--- src/rtl/uart_16550_regs_pkg.sv ---
// Shared UART definitions: transmit state encoding, oversample ratio and stop-bit lengths.
// Used by the transmit path; the RX path reuses the same constants.
package uart_16550_regs_pkg;

    typedef enum logic [2:0] {
        IDLE,
        START,
        DATA,
        PARITY,
        STOP
    } uart_tx_state_t;

    localparam int UART_OVERSAMPLE   = 16;
    localparam int UART_STOP_TICKS_1 = 16;
    localparam int UART_STOP_TICKS_1P5 = 24;
    localparam int UART_STOP_TICKS_2 = 32;

    // Index of the final baud tick of the stop period for the latched LCR settings.
    function automatic logic [5:0] uart_stop_last_tick(input logic stb, input logic [1:0] wls);
        if (!stb) begin
            return 6'(UART_STOP_TICKS_1 - 1);
        end else if (wls == 2'd0) begin
            return 6'(UART_STOP_TICKS_1P5 - 1);
        end
        return 6'(UART_STOP_TICKS_2 - 1);
    endfunction

endpackage

--- src/rtl/uart_tx_if.sv ---
// Write/status bus between the register front end (master) and the transmit path (slave).
interface uart_tx_if #(
    parameter int CNT_W = 5
);
    logic             wr_en;
    logic [7:0]       wr_data;
    logic             tx_ready;
    logic             thr_empty;
    logic             tx_empty;
    logic [CNT_W-1:0] tx_count;

    modport master (
        output wr_en,
        output wr_data,
        input  tx_ready,
        input  thr_empty,
        input  tx_empty,
        input  tx_count
    );

    modport slave (
        input  wr_en,
        input  wr_data,
        output tx_ready,
        output thr_empty,
        output tx_empty,
        output tx_count
    );
endinterface

--- src/rtl/uart_sync_fifo.sv ---
// Synchronous FIFO with push/pop/clear; a push into a full FIFO is accepted only
// when a pop frees a slot in the same cycle. Shared by the TX and RX paths.
module uart_sync_fifo #(
    parameter int DATA_W = 8,
    parameter int DEPTH  = 16,
    parameter int CNT_W  = $clog2(DEPTH) + 1
) (
    input  logic              clk,
    input  logic              rst,
    input  logic              push_i,
    input  logic              pop_i,
    input  logic              clr_i,
    input  logic [DATA_W-1:0] din_i,
    output logic [DATA_W-1:0] dout_o,
    output logic [CNT_W-1:0]  count_o,
    output logic              full_o,
    output logic              empty_o
);
    localparam int PTR_W = $clog2(DEPTH);

    logic [DATA_W-1:0] mem_q [DEPTH];
    logic [PTR_W-1:0]  wr_ptr_q, wr_ptr_d;
    logic [PTR_W-1:0]  rd_ptr_q, rd_ptr_d;
    logic [CNT_W-1:0]  count_q, count_d;
    logic              do_push, do_pop;

    assign full_o  = (count_q == CNT_W'(DEPTH));
    assign empty_o = (count_q == '0);
    assign count_o = count_q;
    assign dout_o  = mem_q[rd_ptr_q];

    assign do_pop  = pop_i && !empty_o;
    assign do_push = push_i && (!full_o || do_pop);

    always_comb begin
        wr_ptr_d = wr_ptr_q;
        rd_ptr_d = rd_ptr_q;
        count_d  = count_q;
        if (clr_i) begin
            wr_ptr_d = '0;
            rd_ptr_d = '0;
            count_d  = '0;
        end else begin
            if (do_push) begin
                wr_ptr_d = wr_ptr_q + PTR_W'(1);
            end
            if (do_pop) begin
                rd_ptr_d = rd_ptr_q + PTR_W'(1);
            end
            if (do_push && !do_pop) begin
                count_d = count_q + CNT_W'(1);
            end else if (do_pop && !do_push) begin
                count_d = count_q - CNT_W'(1);
            end
        end
    end

    always_ff @(posedge clk or posedge rst) begin
        if (rst) begin
            wr_ptr_q <= '0;
            rd_ptr_q <= '0;
            count_q  <= '0;
        end else begin
            wr_ptr_q <= wr_ptr_d;
            rd_ptr_q <= rd_ptr_d;
            count_q  <= count_d;
        end
    end

    always_ff @(posedge clk) begin
        if (do_push && !clr_i) begin
            mem_q[wr_ptr_q] <= din_i;
        end
    end

endmodule

--- src/rtl/uart_tx.sv ---
// 16550 transmit path: THR buffer plus start/data/parity/stop serializer on 16x baud ticks.
// Define UART_TX_FIFO_EN to build the FIFO_DEPTH-entry FIFO; otherwise a single holding register.
module uart_tx
    import uart_16550_regs_pkg::*;
#(
    parameter int FIFO_DEPTH = 16,
    parameter int CNT_W      = $clog2(FIFO_DEPTH) + 1
) (
    input  logic       clk,
    input  logic       rst,
    input  logic       baud_tick,
    input  logic [1:0] wls,
    input  logic       stb,
    input  logic       pen,
    input  logic       eps,
    input  logic       stick,
    input  logic       set_break,
    input  logic       fifo_en,
    input  logic       tx_fifo_clr,
    output logic       tx,
    uart_tx_if.slave   bus
);
    localparam logic [3:0] TICK_LAST = 4'(UART_OVERSAMPLE - 1);

    uart_tx_state_t   state_q, state_d;
    logic [3:0]       tick_q, tick_d;
    logic [2:0]       bit_q, bit_d;
    logic             tx_q, tx_d;
    logic [7:0]       shift_q, shift_d;
    logic [1:0]       wls_q, wls_d;
    logic             stb_q, stb_d;
    logic             pen_q, pen_d;
    logic             par_q, par_d;

    logic             fifo_pop;
    logic             fifo_push;
    logic             fifo_empty;
    logic [7:0]       fifo_dout;
    logic [CNT_W-1:0] fifo_count;

    function automatic logic calc_parity(input logic [7:0] d, input logic [1:0] w,
                                         input logic e, input logic s);
        logic [7:0] mask;
        logic       x;
        mask = 8'hFF >> (2'd3 - w);
        x    = ^(d & mask);
        if (s) begin
            return ~e;
        end
        return e ? x : ~x;
    endfunction

`ifdef UART_TX_FIFO_EN
    logic fifo_en_q;
    logic fifo_clr;
    logic fifo_full;

    // A change of fifo_en is detected against last cycle's value and flushes the buffer.
    always_ff @(posedge clk) begin
        fifo_en_q <= fifo_en;
    end

    assign fifo_clr  = tx_fifo_clr || (fifo_en != fifo_en_q);
    assign fifo_push = bus.wr_en && !fifo_clr &&
                       (fifo_en ? (!fifo_full || fifo_pop) : (fifo_empty || fifo_pop));

    uart_sync_fifo #(
        .DATA_W (8),
        .DEPTH  (FIFO_DEPTH),
        .CNT_W  (CNT_W)
    ) u_fifo (
        .clk     (clk),
        .rst     (rst),
        .push_i  (fifo_push),
        .pop_i   (fifo_pop),
        .clr_i   (fifo_clr),
        .din_i   (bus.wr_data),
        .dout_o  (fifo_dout),
        .count_o (fifo_count),
        .full_o  (fifo_full),
        .empty_o (fifo_empty)
    );

    assign bus.tx_ready = fifo_en ? !fifo_full : fifo_empty;
`else
    logic [7:0] hold_q;
    logic       hold_vld_q;
    logic       unused_fifo_ctrl;

    assign unused_fifo_ctrl = fifo_en ^ tx_fifo_clr;
    assign fifo_push        = bus.wr_en && (!hold_vld_q || fifo_pop);

    always_ff @(posedge clk or posedge rst) begin
        if (rst) begin
            hold_vld_q <= 1'b0;
        end else if (fifo_push) begin
            hold_vld_q <= 1'b1;
        end else if (fifo_pop) begin
            hold_vld_q <= 1'b0;
        end
    end

    always_ff @(posedge clk) begin
        if (fifo_push) begin
            hold_q <= bus.wr_data;
        end
    end

    assign fifo_dout    = hold_q;
    assign fifo_empty   = !hold_vld_q;
    assign fifo_count   = CNT_W'(hold_vld_q);
    assign bus.tx_ready = !hold_vld_q;
`endif

    assign bus.thr_empty = fifo_empty;
    assign bus.tx_empty  = fifo_empty && (state_q == IDLE);
    assign bus.tx_count  = fifo_count;
    assign tx            = tx_q;

    always_comb begin
        state_d  = state_q;
        tick_d   = tick_q;
        bit_d    = bit_q;
        shift_d  = shift_q;
        wls_d    = wls_q;
        stb_d    = stb_q;
        pen_d    = pen_q;
        par_d    = par_q;
        fifo_pop = 1'b0;
        tx_d     = 1'b1;

        case (state_q)
            IDLE: begin
                if (!fifo_empty) begin
                    fifo_pop = 1'b1;
                    shift_d  = fifo_dout;
                    wls_d    = wls;
                    stb_d    = stb;
                    pen_d    = pen;
                    par_d    = calc_parity(fifo_dout, wls, eps, stick);
                    tick_d   = '0;
                    bit_d    = '0;
                    state_d  = START;
                end
            end
            START: begin
                if (baud_tick) begin
                    tick_d = tick_q + 4'd1;
                    if (tick_q == TICK_LAST) begin
                        bit_d   = '0;
                        state_d = DATA;
                    end
                end
            end
            DATA: begin
                if (baud_tick) begin
                    tick_d = tick_q + 4'd1;
                    if (tick_q == TICK_LAST) begin
                        shift_d = shift_q >> 1;
                        if (bit_q == (3'd4 + {1'b0, wls_q})) begin
                            bit_d   = '0;
                            state_d = pen_q ? PARITY : STOP;
                        end else begin
                            bit_d = bit_q + 3'd1;
                        end
                    end
                end
            end
            PARITY: begin
                if (baud_tick) begin
                    tick_d = tick_q + 4'd1;
                    if (tick_q == TICK_LAST) begin
                        bit_d   = '0;
                        state_d = STOP;
                    end
                end
            end
            STOP: begin
                // Stop periods exceed one bit, so bit_q extends the tick counter here.
                if (baud_tick) begin
                    tick_d = tick_q + 4'd1;
                    if ({bit_q[1:0], tick_q} == uart_stop_last_tick(stb_q, wls_q)) begin
                        tick_d  = '0;
                        bit_d   = '0;
                        state_d = IDLE;
                    end else if (tick_q == TICK_LAST) begin
                        bit_d = bit_q + 3'd1;
                    end
                end
            end
            default: begin
                state_d = IDLE;
            end
        endcase

        case (state_d)
            START:   tx_d = 1'b0;
            DATA:    tx_d = shift_d[0];
            PARITY:  tx_d = par_d;
            default: tx_d = 1'b1;
        endcase
        if (set_break) begin
            tx_d = 1'b0;
        end
    end

    always_ff @(posedge clk or posedge rst) begin
        if (rst) begin
            state_q <= IDLE;
            tick_q  <= '0;
            bit_q   <= '0;
            tx_q    <= 1'b1;
        end else begin
            state_q <= state_d;
            tick_q  <= tick_d;
            bit_q   <= bit_d;
            tx_q    <= tx_d;
        end
    end

    always_ff @(posedge clk) begin
        shift_q <= shift_d;
        wls_q   <= wls_d;
        stb_q   <= stb_d;
        pen_q   <= pen_d;
        par_q   <= par_d;
    end

endmodule

--- src/flat_wrapper.sv ---
// flat-port wrapper written by rule: the top's interface ports become plain ports
module uart_tx_flat import uart_16550_regs_pkg::*;
#(
    parameter int FIFO_DEPTH = 16,
    parameter int CNT_W      = $clog2(FIFO_DEPTH) + 1
)
  (clk, rst, baud_tick, wls, stb, pen, eps, stick, set_break, fifo_en, tx_fifo_clr, tx, bus_wr_en, bus_wr_data, bus_tx_ready, bus_thr_empty, bus_tx_empty, bus_tx_count);
  uart_tx_if #(.CNT_W(CNT_W)) bus_i ();
  input  logic clk;
  input  logic rst;
  input  logic baud_tick;
  input  logic [1:0] wls;
  input  logic stb;
  input  logic pen;
  input  logic eps;
  input  logic stick;
  input  logic set_break;
  input  logic fifo_en;
  input  logic tx_fifo_clr;
  output logic tx;
  input wire logic [$bits(bus_i.wr_en)-1:0] bus_wr_en;
  input wire logic [$bits(bus_i.wr_data)-1:0] bus_wr_data;
  output wire logic [$bits(bus_i.tx_ready)-1:0] bus_tx_ready;
  output wire logic [$bits(bus_i.thr_empty)-1:0] bus_thr_empty;
  output wire logic [$bits(bus_i.tx_empty)-1:0] bus_tx_empty;
  output wire logic [$bits(bus_i.tx_count)-1:0] bus_tx_count;
  assign bus_i.wr_en = bus_wr_en;
  assign bus_i.wr_data = bus_wr_data;
  assign bus_tx_ready = bus_i.tx_ready;
  assign bus_thr_empty = bus_i.thr_empty;
  assign bus_tx_empty = bus_i.tx_empty;
  assign bus_tx_count = bus_i.tx_count;
  uart_tx #(.FIFO_DEPTH(FIFO_DEPTH), .CNT_W(CNT_W)) u_core (.clk(clk), .rst(rst), .baud_tick(baud_tick), .wls(wls), .stb(stb), .pen(pen), .eps(eps), .stick(stick), .set_break(set_break), .fifo_en(fifo_en), .tx_fifo_clr(tx_fifo_clr), .tx(tx), .bus(bus_i));
endmodule
--- config.mk ---
export PLATFORM = asap7
export DESIGN_NAME = uart_tx_flat
export DESIGN_NICKNAME = d
export VERILOG_FILES = /design/src/rtl/uart_16550_regs_pkg.sv /design/src/rtl/uart_tx_if.sv /design/src/rtl/uart_sync_fifo.sv /design/src/rtl/uart_tx.sv /design/src/flat_wrapper.sv
export SDC_FILE = /design/constraint.sdc
export NUM_CORES = 1
export LEC_CHECK = 0
export BUFFER_PORTS_ARGS = -buffer_cell BUFx3_ASAP7_75t_R
export CAP_MARGIN = 25
export CORE_MARGIN = 0.5
export CORE_UTILIZATION = 58
export CORNER = TC
export DETAILED_ROUTE_END_ITERATION = 6
export GPL_TIMING_DRIVEN = 0
export PLACE_DENSITY_LB_ADDON = 0.12
export SLEW_MARGIN = 10
export SYNTH_ARGS = -nofsm -noshare
export SYNTH_HDL_FRONTEND = slang
export SYNTH_SLANG_ARGS = --single-unit
--- constraint.sdc ---
# times in ps, capacitances in fF
create_clock -name clk -period 410 [get_ports clk]
set_input_delay 41 -clock clk [delete_from_list [all_inputs] [get_ports clk]]
set_output_delay 41 -clock clk [all_outputs]
set_load 1 [all_outputs]
# [Word level (Yosys, flattened, before mapping)]
# Index checks and enable logic that the tools add are counted.
[word_totals] out_inout_bits=9 mem_bits_rw=0 mem_count=0 register_bits=33 input_bits=21 rom_bits=0 latchBits=0
[classes] n_mux=54 reduce_logical=17 order_cmp=0 bitwise_logic=3 div=0 n_mul=0 n_eq_ne=18 add_sub_neg=4 n_shift=1
[op_table] op="2-to-1 mux 3 bit" count=20
[op_table] op="2-to-1 mux 6 bit" count=5
[op_table] op="2-to-1 mux 8 bit" count=3
[op_table] op="2-to-1 mux 1 bit" count=17
[op_table] op="2-to-1 mux 4 bit" count=4
[op_table] op="case mux 8 bit (2 select lines)" count=1
[op_table] op="case mux 3 bit (5 select lines)" count=1
[op_table] op="== test 3 x 2 -> 1 bit, second input constant" count=4
[op_table] op="case mux 3 bit (4 select lines)" count=1
[op_table] op="case mux 4 bit (3 select lines)" count=1
[op_table] op="!= test 2 x 1 -> 1 bit, second input constant" count=5
[op_table] op="bitwise AND 8 bit" count=1
[op_table] op="AND reduction 4 bit" count=2
[op_table] op="AND reduction 8 bit" count=1
[op_table] op="XOR reduction 8 bit" count=1
[op_table] op=">> shifter 8 x 2 -> 8 bit, first input constant" count=1
[op_table] op="== test 3 x 1 -> 1 bit, second input constant" count=2
[op_table] op="== test 6 bit" count=1
[op_table] op="adder 4 x 1 -> 4 bit, second input constant" count=1
[op_table] op="== test 4 bit, second input constant" count=1
[op_table] op="!= test 2 bit, second input constant" count=2
[op_table] op="nonzero test 2 bit" count=2
[op_table] op="nonzero test 4 bit" count=1
[op_table] op="adder 3 x 1 -> 3 bit, second input constant" count=1
[op_table] op="other kinds (16)" count=18

# [Longest topological paths before layout]
# Gate-level depths: netlist of the first run.
[depth] ltp_word=15 ltp_mapped=9

# [Worst setup path after synthesis of the first run]
# No wires, ideal clock.
[synth_timing] path_kind="reg-to-reg" from="register u_core.tick_q[0]" to="register u_core.tx_q (netlist: u_core.tx)" stages_incl_launch_ff=8 path_slack_ps=108.7 required_ps=401.3 period_less_slack_ps=301.3 n_path_buf=1 arrival_ps=292.6 cell_sequence="DFFASRHQNx1 NOR3x1 AND5x2 NOR2x2 AO221x1 BUFx6f OR3x1 AO32x1"
[synth_lines] element="from (decl)" line_no="uart_tx.sv:26" rtl="logic [3:0] tick_q, tick_d;"
[synth_lines] element="from (signal assigned)" line_no="uart_tx.sv:215" rtl="tick_q <= tick_d;"
[synth_lines] element="== test 4 bit" line_no="uart_tx.sv:158" rtl="if (tick_q == TICK_LAST) begin"
[synth_lines] element="2-to-1 mux 8 bit" line_no="uart_tx.sv:158"
[synth_lines] element="2-to-1 mux 8 bit" line_no="uart_tx.sv:156" rtl="if (baud_tick) begin"
[synth_lines] element="case mux 8 bit (2 select lines)" line_no="uart_tx.sv:132" rtl="case (state_q)"
[synth_lines] element="named net u_core.shift_d[0]" line_no="uart_tx.sv:29" rtl="logic [7:0] shift_q, shift_d;"
[synth_lines] element="case mux 1 bit (3 select lines)" line_no="uart_tx.sv:196" rtl="case (state_d)"
[synth_lines] element="2-to-1 mux 1 bit" line_no="uart_tx.sv:202" rtl="if (set_break) begin"
[synth_lines] element="named net u_core.tx_d" line_no="uart_tx.sv:28" rtl="logic tx_q, tx_d;"
[synth_lines] element="to (signal assigned)" line_no="uart_tx.sv:217" rtl="tx_q <= tx_d;"
[synth_lines] element="to (decl)" line_no="uart_tx.sv:28"
# The timed path passes the listed nets, and every way through them passes these cells. The select of a mux whose other input is x is not followed.
# A chain may end at the register's enable or synchronous reset.

# [Worst setup path in the final report of the first run]
# Ends and elaborated chain as after synthesis.

==> results.cfg, run 1 <==
[placed_design]
port_buffers = 23
placed_cell_area_um2 = 32.8
gp_congestion = 0.531
placed_cells = 303
hpwlAfterDp_um = 339

[yosys]
syn_area_um2 = 28.7
async_reset_ff_share_pct = 36.4
yosysUniqueCellTypes = 36
synthFlopType = DFFHQNx1
synth_cells = 216
yosysTopAreaCell = DFFHQNx1
synth_seq_cells = 33
synth_top_cell_area_share_pct = 21.3
post-synth-top-count-cell = INVx1
syn_area_per_cell_um2 = 0.133
yosysSeqAreaShare_pct = 37.2
synthTopCellsByCount = INVx1 (28), DFFHQNx1 (21), NOR2x1 (19)
ys_top_cells_by_area = DFFHQNx1 (21%), DFFASRHQNx1 (16%), NOR2x1 (5.8%)
synth_warnings = 1

[clock_tree]
clk_pin_slew_ps = 33
cts_sinks = 33
clockBufferDepth = 2
post-cts-setup-buffers = 0
htree_levels = 2
postCtsHoldBufs = 1
numCtsBuffers = 5
cts-root-buf = BUFx2
post_cts_resized = 0
clock_latency_ps = 52
cts_tree = built

[timing]
finalCriticalPeriod_ps = 328
hold_viol_final = 0
setup_viol = 0
grt_setup_unrepaired = false
finalMaxSlewViolations = 0
skew_ps = 5.16
relSlewSlack_pct = 65.6
tns_ps = 0
max_freq_mhz = 3050
fin_crit_sh_pct = 79.9
tightest_slew_ps = 110

[layout]
final_cells = 312
syn_to_final_growth_pct = 16.6
antennaDiodeCount = 0
final_design_area_no_fill_um2 = 33.5
num-fill-cells = 266
final_nets = 282
drive_gt1_share_pct = 34.4

[status]
outcome = completed

[detailed_routing]
drt_iter0_markers = 29
wl_per_cell_um = 1.37
drc = 0
wl_m4_um = 26
antenna_left = 0
drtPass1Iterations = 4
wl_um = 427
wl_m2_um = 162
route.m3.wl_um = 224
viasPerCell = 6.28
vias = 1960

[global_routing]
grt_pass1_vias = 1909
grt_pass1_wl_um = 735
grt_start_max_net_pins = 13
grt_remaining_overflow = 0
track_usage_pct = 8.77

[worst_setup_path]
crit_path_end_kind = flip-flop
ff2ff_setup_slack_ps = 82
ff2ff_path_depth = 7
r2r-start = u_core.tick_q[0]
worstPathCellList = NOR3x1 > AND5x2 > NOR2x2 > AO221x1 > BUFx6f > OR3x1 > AO32x1
max_stage_delay_ps = 84
critPathLaunchType = flip-flop
crit_fanout = 10
critical_path_class = reg2reg
worstPathRequired_ps = 458
critical-path-slowest-cell = DFFASRHQNx1
critical_path_arrival_ps = 376
reg2reg_to = u_core.tx

[floorplan]
fp.dieH_um = 8.04
die_w_um = 8.04
io_pins = 30
initial_utilization_pct = 61.1
die_area_um2 = 64.6
fp.coreArea_um2 = 47.0
fp-row-count = 25

[hold_path]
hold_end = u_core.fifo_dout[0]
hold_class = in2reg
holdCritStartpoint = bus_wr_data[0]
hold_depth = 2

[run]
maxCapViolCount = 0

[power_and_ir_drop]
p_per_area_nw_per_um2 = 16000
peakVddDrop_mv = 3.45
p_leak_nw = 26.7
flip-flops by register name, summed over array words and instances (netlist names), 2 cells and up:
name / cells
u_core.shift_q: 8
u_core.bit_q: 3
u_core.fifo_dout: 8
u_core.wls_q: 2
u_core.tick_q: 4
u_core.state_q: 3
routing by layer:
layer  part of all wire (%)  track usage (%)  up-vias
M6                        0                0        0
M4                      6.1             2.84       21
M2                       38             17.7     1042
M7                        0                0        -
M5                      3.0             2.98        0
M1                        -                -      803
M3                       52             18.9       94
cell type report:
type	count	area, um2	share of cell area [%]
Inverter	28	1.22	3.66
Clock buffer	7	0.554	1.65
Buffer	13	1.17	3.48
Sequential cell	33	10.7	31.9
Multi-Input combinational cell	140	15.6	46.5
Tie cell	16	0.700	2.09
Tap cell	50	1.46	4.35
Clock inverter	1	0.0729	0.218
Timing Repair Buffer	24	2.08	6.22
cell families after synthesis:
logic type	synth area share, %
xor gates and xnor gates	5.03
and+or+nand+nor	26.3
other	0.305
buffers and inverters	8.32
DFF	37.2
AOI/OAI and AO/OA	22.8
layout by cell type (no fill, tap or decap), types with 2 or more instances in the layout:
cell type	n
INVx1	28
BUFx3	23
DFFHQNx1	21
NOR2x1	19
BUFx2	17
NAND2x1	15
DFFASRHQNx1	12
TIEHIx1	12
AND3x1	11
OA21x2	10
AO21x1	10
OR3x1	8
XNOR2x2	8
AND2x2	7
OAI21x1	6
AOI21x1	6
AO221x2	6
OR2x2	5
OR4x1	4
TIELOx1	4
BUFx6f	3
AND4x1	3
OAI22x1	3
NOR3x1	2
AO32x1	2
AND2x4	2
AO221x1	2
AO211x2	2
power by group:
group	leakage, nW	switching [mW]	total (mW)	internal (mW)
registers	6.90	0.0475	0.215	0.168
clock network	0.622	0.0326	0.0528	0.0202
logic	19.2	0.118	0.268	0.149
total	26.7	0.198	0.536	0.337
worst max-delay path, delay by kind of cell, from the launching register on:
family	cells	cell delay, ps
AOI/OAI and AO/OA	2	67
buffers and inverters	1	18
and+or+nand+nor	4	153
DFF	1	84
per-stage QoR:
step | power [mW] | hold slack [ps] | utilization [%] | setup slack, ps
after floorplan | 0.457 | 43.4 | - | 109
after global placement | 0.485 | 56.8 | 69.8 | 86.4
after detailed placement | 0.488 | 57.8 | 69.8 | 85.2
after CTS | 0.537 | 3.47 | 71.3 | 80.4
after global routing | 0.555 | 0.606 | 71.3 | 69.6
final | 0.536 | 3.40 | 71.3 | 82.4
worst max path at each step:
| stage | from | end | slack [ps] | depth (start not counted) |
|---|---|---|---|---|
| global route | u_core.tick_q[0] | u_core.tx | 70 | 7 |
| floorplan | u_core.tick_q[0] | u_core.tx | 109 | 7 |
| detailed placement | u_core.tick_q[0] | u_core.tx | 85 | 7 |
| finish | u_core.tick_q[0] | u_core.tx | 82 | 7 |
| global placement | u_core.tick_q[0] | u_core.tx | 86 | 7 |
| CTS | u_core.tick_q[0] | u_core.tx | 80 | 7 |
No activity file was read; power rests on OpenSTA's default activity.
==> inputs of run 2 (changes only) <==
- CORE_UTILIZATION: 58 -> 52
- clock period: 410 -> 290 ps (I/O delays scaled with it)
==> results.cfg, run 2 (synthesis results as in run 1) <==
[status]
outcome = completed

[placed_design]
gp_congestion = 0.551
placed_cell_area_um2 = 32.9
port_buffers = 23
placed_cells = 307
hpwlAfterDp_um = 346

[clock_tree]
cts_sinks = 33
clock_latency_ps = 52
numCtsBuffers = 5
cts-root-buf = BUFx2
clockBufferDepth = 2
htree_levels = 2
clk_pin_slew_ps = 30
cts_tree = built

[worst_setup_path]
critPathLaunchType = flip-flop
crit_path_end_kind = flip-flop
crit_fanout = 5
critical_path_class = reg2reg
worstPathRequired_ps = 340
critical_path_arrival_ps = 337

[layout]
syn_to_final_growth_pct = 29.9
num-fill-cells = 302
drive_gt1_share_pct = 44.3
final_nets = 320
final_design_area_no_fill_um2 = 37.3
final_common_cell = BUFx3
mostFrequentLayoutCells = BUFx3 (46), BUFx2 (29), INVx1 (27)
final_cells = 354
antennaDiodeCount = 0

[power_and_ir_drop]
peakVddDrop_mv = 4.66
p_leak_nw = 32.8
power.total_mw = 0.829
p_per_area_nw_per_um2 = 22200

[timing]
skew_ps = 4.49
setup_viol = 0
finalMaxSlewViolations = 0
max_freq_mhz = 3490
grt_setup_unrepaired = true
hold_viol_final = 0
relSlewSlack_pct = 66.4
finalCriticalPeriod_ps = 287
tightest_slew_ps = 107
fin_crit_sh_pct = 98.8

[global_routing]
grt_pass1_vias = 1830
grt_pass1_wl_um = 770
grt_remaining_overflow = 0
grt_start_max_net_pins = 13
track_usage_pct = 8.82

[floorplan]
initial_utilization_pct = 53.6
die_area_um2 = 71.1
io_pins = 30
fp-row-count = 27
fp.coreArea_um2 = 53.5
die_w_um = 8.43
fp.dieH_um = 8.43

[detailed_routing]
wl_per_cell_um = 1.36
drt_iter0_markers = 16
viasPerCell = 5.91
drtPass1Iterations = 2
drc = 0
antenna_left = 0
wl_um = 480
vias = 2093

[hold_path]
hold_class = in2reg

[run]
maxCapViolCount = 0
[run 2: changes by cell type in the layout (fill, tap and decap cells not counted), sizes merged]
cell and change:
BUF +39, INV -1
[run 2: power by group]
group	switching (mW)	internal (mW)	total (mW)
Sequential	0.0602	0.237	0.297
Clock	0.0452	0.0444	0.0896
Combinational	0.190	0.253	0.443
[run 2: repair_timing]
| action | in CTS | in global routing |
|---|---|---|
| setup buffers | 13 | 13 |
| setup endpoints to repair | 6 | 5 |
| cloned | 0 | 1 |
| resized for setup | 2 | 4 |
| endpoints found under the hold margin | 23 | 1 |
| hold buffers | 13 | 1 |
| pin swaps | 7 | 14 |
[run 2: layout make-up]
class                   instances  area [um2]  area share, %
flip-flops and latches         33        10.7           28.6
repair buffers                 63        5.41           14.5
inverters                      28        1.24           3.32
plain buffers                  12        1.09           2.93
tie cells                      16       0.700           1.88
multi-input cells             140        15.8           42.4
well taps                      54        1.57           4.22
clock buffers                   8       0.802           2.15
[run 2: worst paths after layout]
kind	startpoint	to	slack [ps]	cells past startpoint
hold / removal	pen	u_core.pen_q	5	3
min in group asynchronous	rst	u_core.bit_q[0]	12	3
setup reg to reg	u_core.state_q[1]	u_core.tx	3	8
max in group asynchronous	rst	u_core.tx	222	3
setup / recovery	u_core.state_q[1]	u_core.tx	3	8
hold reg to reg	u_core.bit_q[2]	u_core.bit_q[2]	56	1
[run 2: routing by layer]
layer	GRT usage [%]	vias to the layer above	routed length [um]
M7	0	-	0
M6	0	0	0
M5	2.58	0	10
M4	3.13	17	33
M3	16.2	94	225
M2	21.5	1103	210
M1	-	879	-
[run 2: critical path: stages (launching register included)]
cell and delay [ps]:
DFFASRHQNx1 79, AND3x4 41, BUFx6f 20, NAND2x2 18, NOR2x1 15, AO221x1 35
BUFx6f 19, OR3x1 27, AO32x1 30
[run 2: metrics by stage]
stage / TNS (ps) / setup WS [ps] / util (%) / hold slack, ps
final: 0 / 3.42 / 69.7 / 5.08
after global routing: -3.02 / -2.59 / 69.7 / 2.25
after CTS: -4.20 / -4.20 / 67.2 / 1.53
after detailed placement: -61.1 / -27.2 / 61.5 / 49.5
after global placement: -59.3 / -26.0 / 61.5 / 49.4
after floorplan: -3.20 / -3.20 / - / 31.4
==> inputs of run 3 (changes only) <==
- SKIP_CTS_REPAIR_TIMING: not set -> 1
- SYNTH_HIERARCHICAL: not set -> 1
- SYNTH_MINIMUM_KEEP_SIZE: not set -> 0
==> results.cfg, run 3 <==
[status]
outcome = complete, but fails checks
violations = setup timing

[hold_path]
holdCritStartpoint = stb
hold_class = in2reg

[timing]
relSlewSlack_pct = 67.3
fin_ws_ps = -22.2
finalCriticalPeriod_ps = 312
grt_setup_unrepaired = true
skew_ps = 4.87
hold_ws_ps = 4.58
setup_viol = 4
tightest_slew_ps = 105
finalMaxSlewViolations = 0
hold_viol_final = 0
max_freq_mhz = 3200
fin_crit_sh_pct = 108
tns_ps = -65.9

[layout]
mostFrequentLayoutCells = BUFx3 (34), INVx1 (34), BUFx2 (26)
drive_gt1_share_pct = 36.7
final_cells = 327
finish.utilization_pct = 67.1
final_nets = 295
antennaDiodeCount = 0
syn_to_final_growth_pct = 23.6
final_design_area_no_fill_um2 = 34.1
num-fill-cells = 287

[detailed_routing]
viasPerCell = 5.85
wl_um = 424
antenna_left = 0
wl_per_cell_um = 1.30
vias = 1913
drtPass1Iterations = 4
drc = 0
drt_iter0_markers = 23

[yosys]
async_reset_ff_share_pct = 36.4
synth_cells = 210
yosysUniqueCellTypes = 37
syn_area_um2 = 27.6
synth_warnings = 33
ys_top_cells_by_area = DFFHQNx1 (22%), DFFASRHQNx1 (16%), AO21x1 (7.3%)
post-synth-top-count-cell = INVx1
synthFlopType = DFFHQNx1
syn_area_per_cell_um2 = 0.131
yosysSeqAreaShare_pct = 38.7
yosysTopAreaCell = DFFHQNx1
synth_top_cell_area_share_pct = 22.2
synth_seq_cells = 33
synthTopCellsByCount = INVx1 (34), AO21x1 (23), DFFHQNx1 (21)

[worst_setup_path]
critical_path_arrival_ps = 345
critical_path_buf_inv_count = 1
critical_path.top_delay_family = simple AND/OR/NAND/NOR gates
crit_path_end_kind = flip-flop
cp.depth = 7
ff2ff_setup_slack_ps = -22
worstPathCellList = OR3x1 > OR3x1 > OR4x1 > AO221x1 > BUFx6f > OR2x6 > OAI22x1
crit_end = u_core/bit_q[1]
reg2reg_to = u_core/bit_q[1]
crit_start = u_core/tick_q[0]
critical-path-slowest-cell = DFFASRHQNx1
ff2ff_path_depth = 7
max_stage_delay_ps = 76
crit_fanout = 4
critical_path_class = reg2reg
r2r-start = u_core/tick_q[0]
critPathLaunchType = flip-flop
worstPathRequired_ps = 323
cp_common_cell = OR3x1

[clock_tree]
cts_sinks = 33
clockBufferDepth = 2
clk_pin_slew_ps = 32
clock_latency_ps = 51
cts-root-buf = BUFx2
htree_levels = 2
cts_tree = built
numCtsBuffers = 5

[global_routing]
grt_start_max_net_pins = 13
grt_remaining_overflow = 0
grt_pass1_vias = 1713
track_usage_pct = 8.07
grt_pass1_wl_um = 704

[floorplan]
initial_utilization_pct = 54.3
fp.coreArea_um2 = 50.8
io_pins = 30
die_w_um = 8.28
fp-row-count = 26
fp.dieH_um = 8.28
die_area_um2 = 68.6

[power_and_ir_drop]
p_leak_nw = 28.1
p_per_area_nw_per_um2 = 22500
power.total_mw = 0.768
peakVddDrop_mv = 4.42

[placed_design]
gp_congestion = 0.517
dp_slack_ps = -30.3
placed_cell_area_um2 = 31.7
hpwlAfterDp_um = 323
port_buffers = 23
placed_cells = 299

[run]
maxCapViolCount = 0
==> run 3: changes by cell type after synthesis, sizes merged, moves of 3 or more <==
cell | previous run | this run
NAND3 | 0 | 3
AO221 | 8 | 2
XOR2 | 1 | 5
AO21 | 10 | 23
NAND2 | 15 | 7
BUF | 13 | 16
NOR2 | 20 | 12
OA21 | 10 | 6
INV | 28 | 34
AND2 | 9 | 5
OAI22 | 3 | 6
==> run 3: cell families after synthesis <==
group	Yosys count	share of synthesized area, %
AO/OA/AOI/OAI	56	23.2
AND/OR/NAND/NOR	58	20.7
XOR/XNOR	11	6.40
other	2	0.317
buffers and inverters	50	10.7
flip-flops	33	38.7
==> run 3: area by class of cell <==
cell class	instances	area [um2]	share of cell area (%)
plain buffers	15	1.39	4.06
repair buffers	44	3.69	10.8
inverters	34	1.49	4.36
multi-input cells	125	14.0	41.1
clock buffers	7	0.554	1.63
clock inverters	1	0.0729	0.214
well taps	52	1.52	4.45
tie cells	16	0.700	2.05
flip-flops and latches	33	10.7	31.3
==> run 3: tightest hold or removal path, cell delays in order <==
cell and delay, ps:
BUFx3 14, AND3x1 14, AO21x1 17
==> run 3: layer usage <==
| metal | share of wire [%] | up-vias | wire, um | track usage, % |
|---|---|---|---|---|
| M5 | 2.4 | 0 | 10 | 2.30 |
| M4 | 5.9 | 19 | 25 | 2.39 |
| M2 | 39 | 1030 | 165 | 17.9 |
| M7 | 0 | - | 0 | 0 |
| M3 | 53 | 61 | 223 | 16.5 |
| M1 | - | 803 | - | - |
| M6 | 0 | 0 | 0 | 0 |
==> run 3: power breakdown <==
group          switching, mW  internal [mW]  leakage (nW)
Combinational          0.164          0.232          20.6
Sequential            0.0590          0.239          6.87
Clock                 0.0451         0.0286         0.622
==> run 3: worst min path at each step <==
stage / endpoint / depth (start not counted)
2_1_floorplan: u_core/hold_vld_q / 2
3_3_place_gp: u_core/hold_vld_q / 3
3_5_place_dp: u_core/hold_vld_q / 3
4_1_cts: u_core/hold_vld_q / 3
5_1_grt: u_core/stb_q / 3
6_report: u_core/stb_q / 3
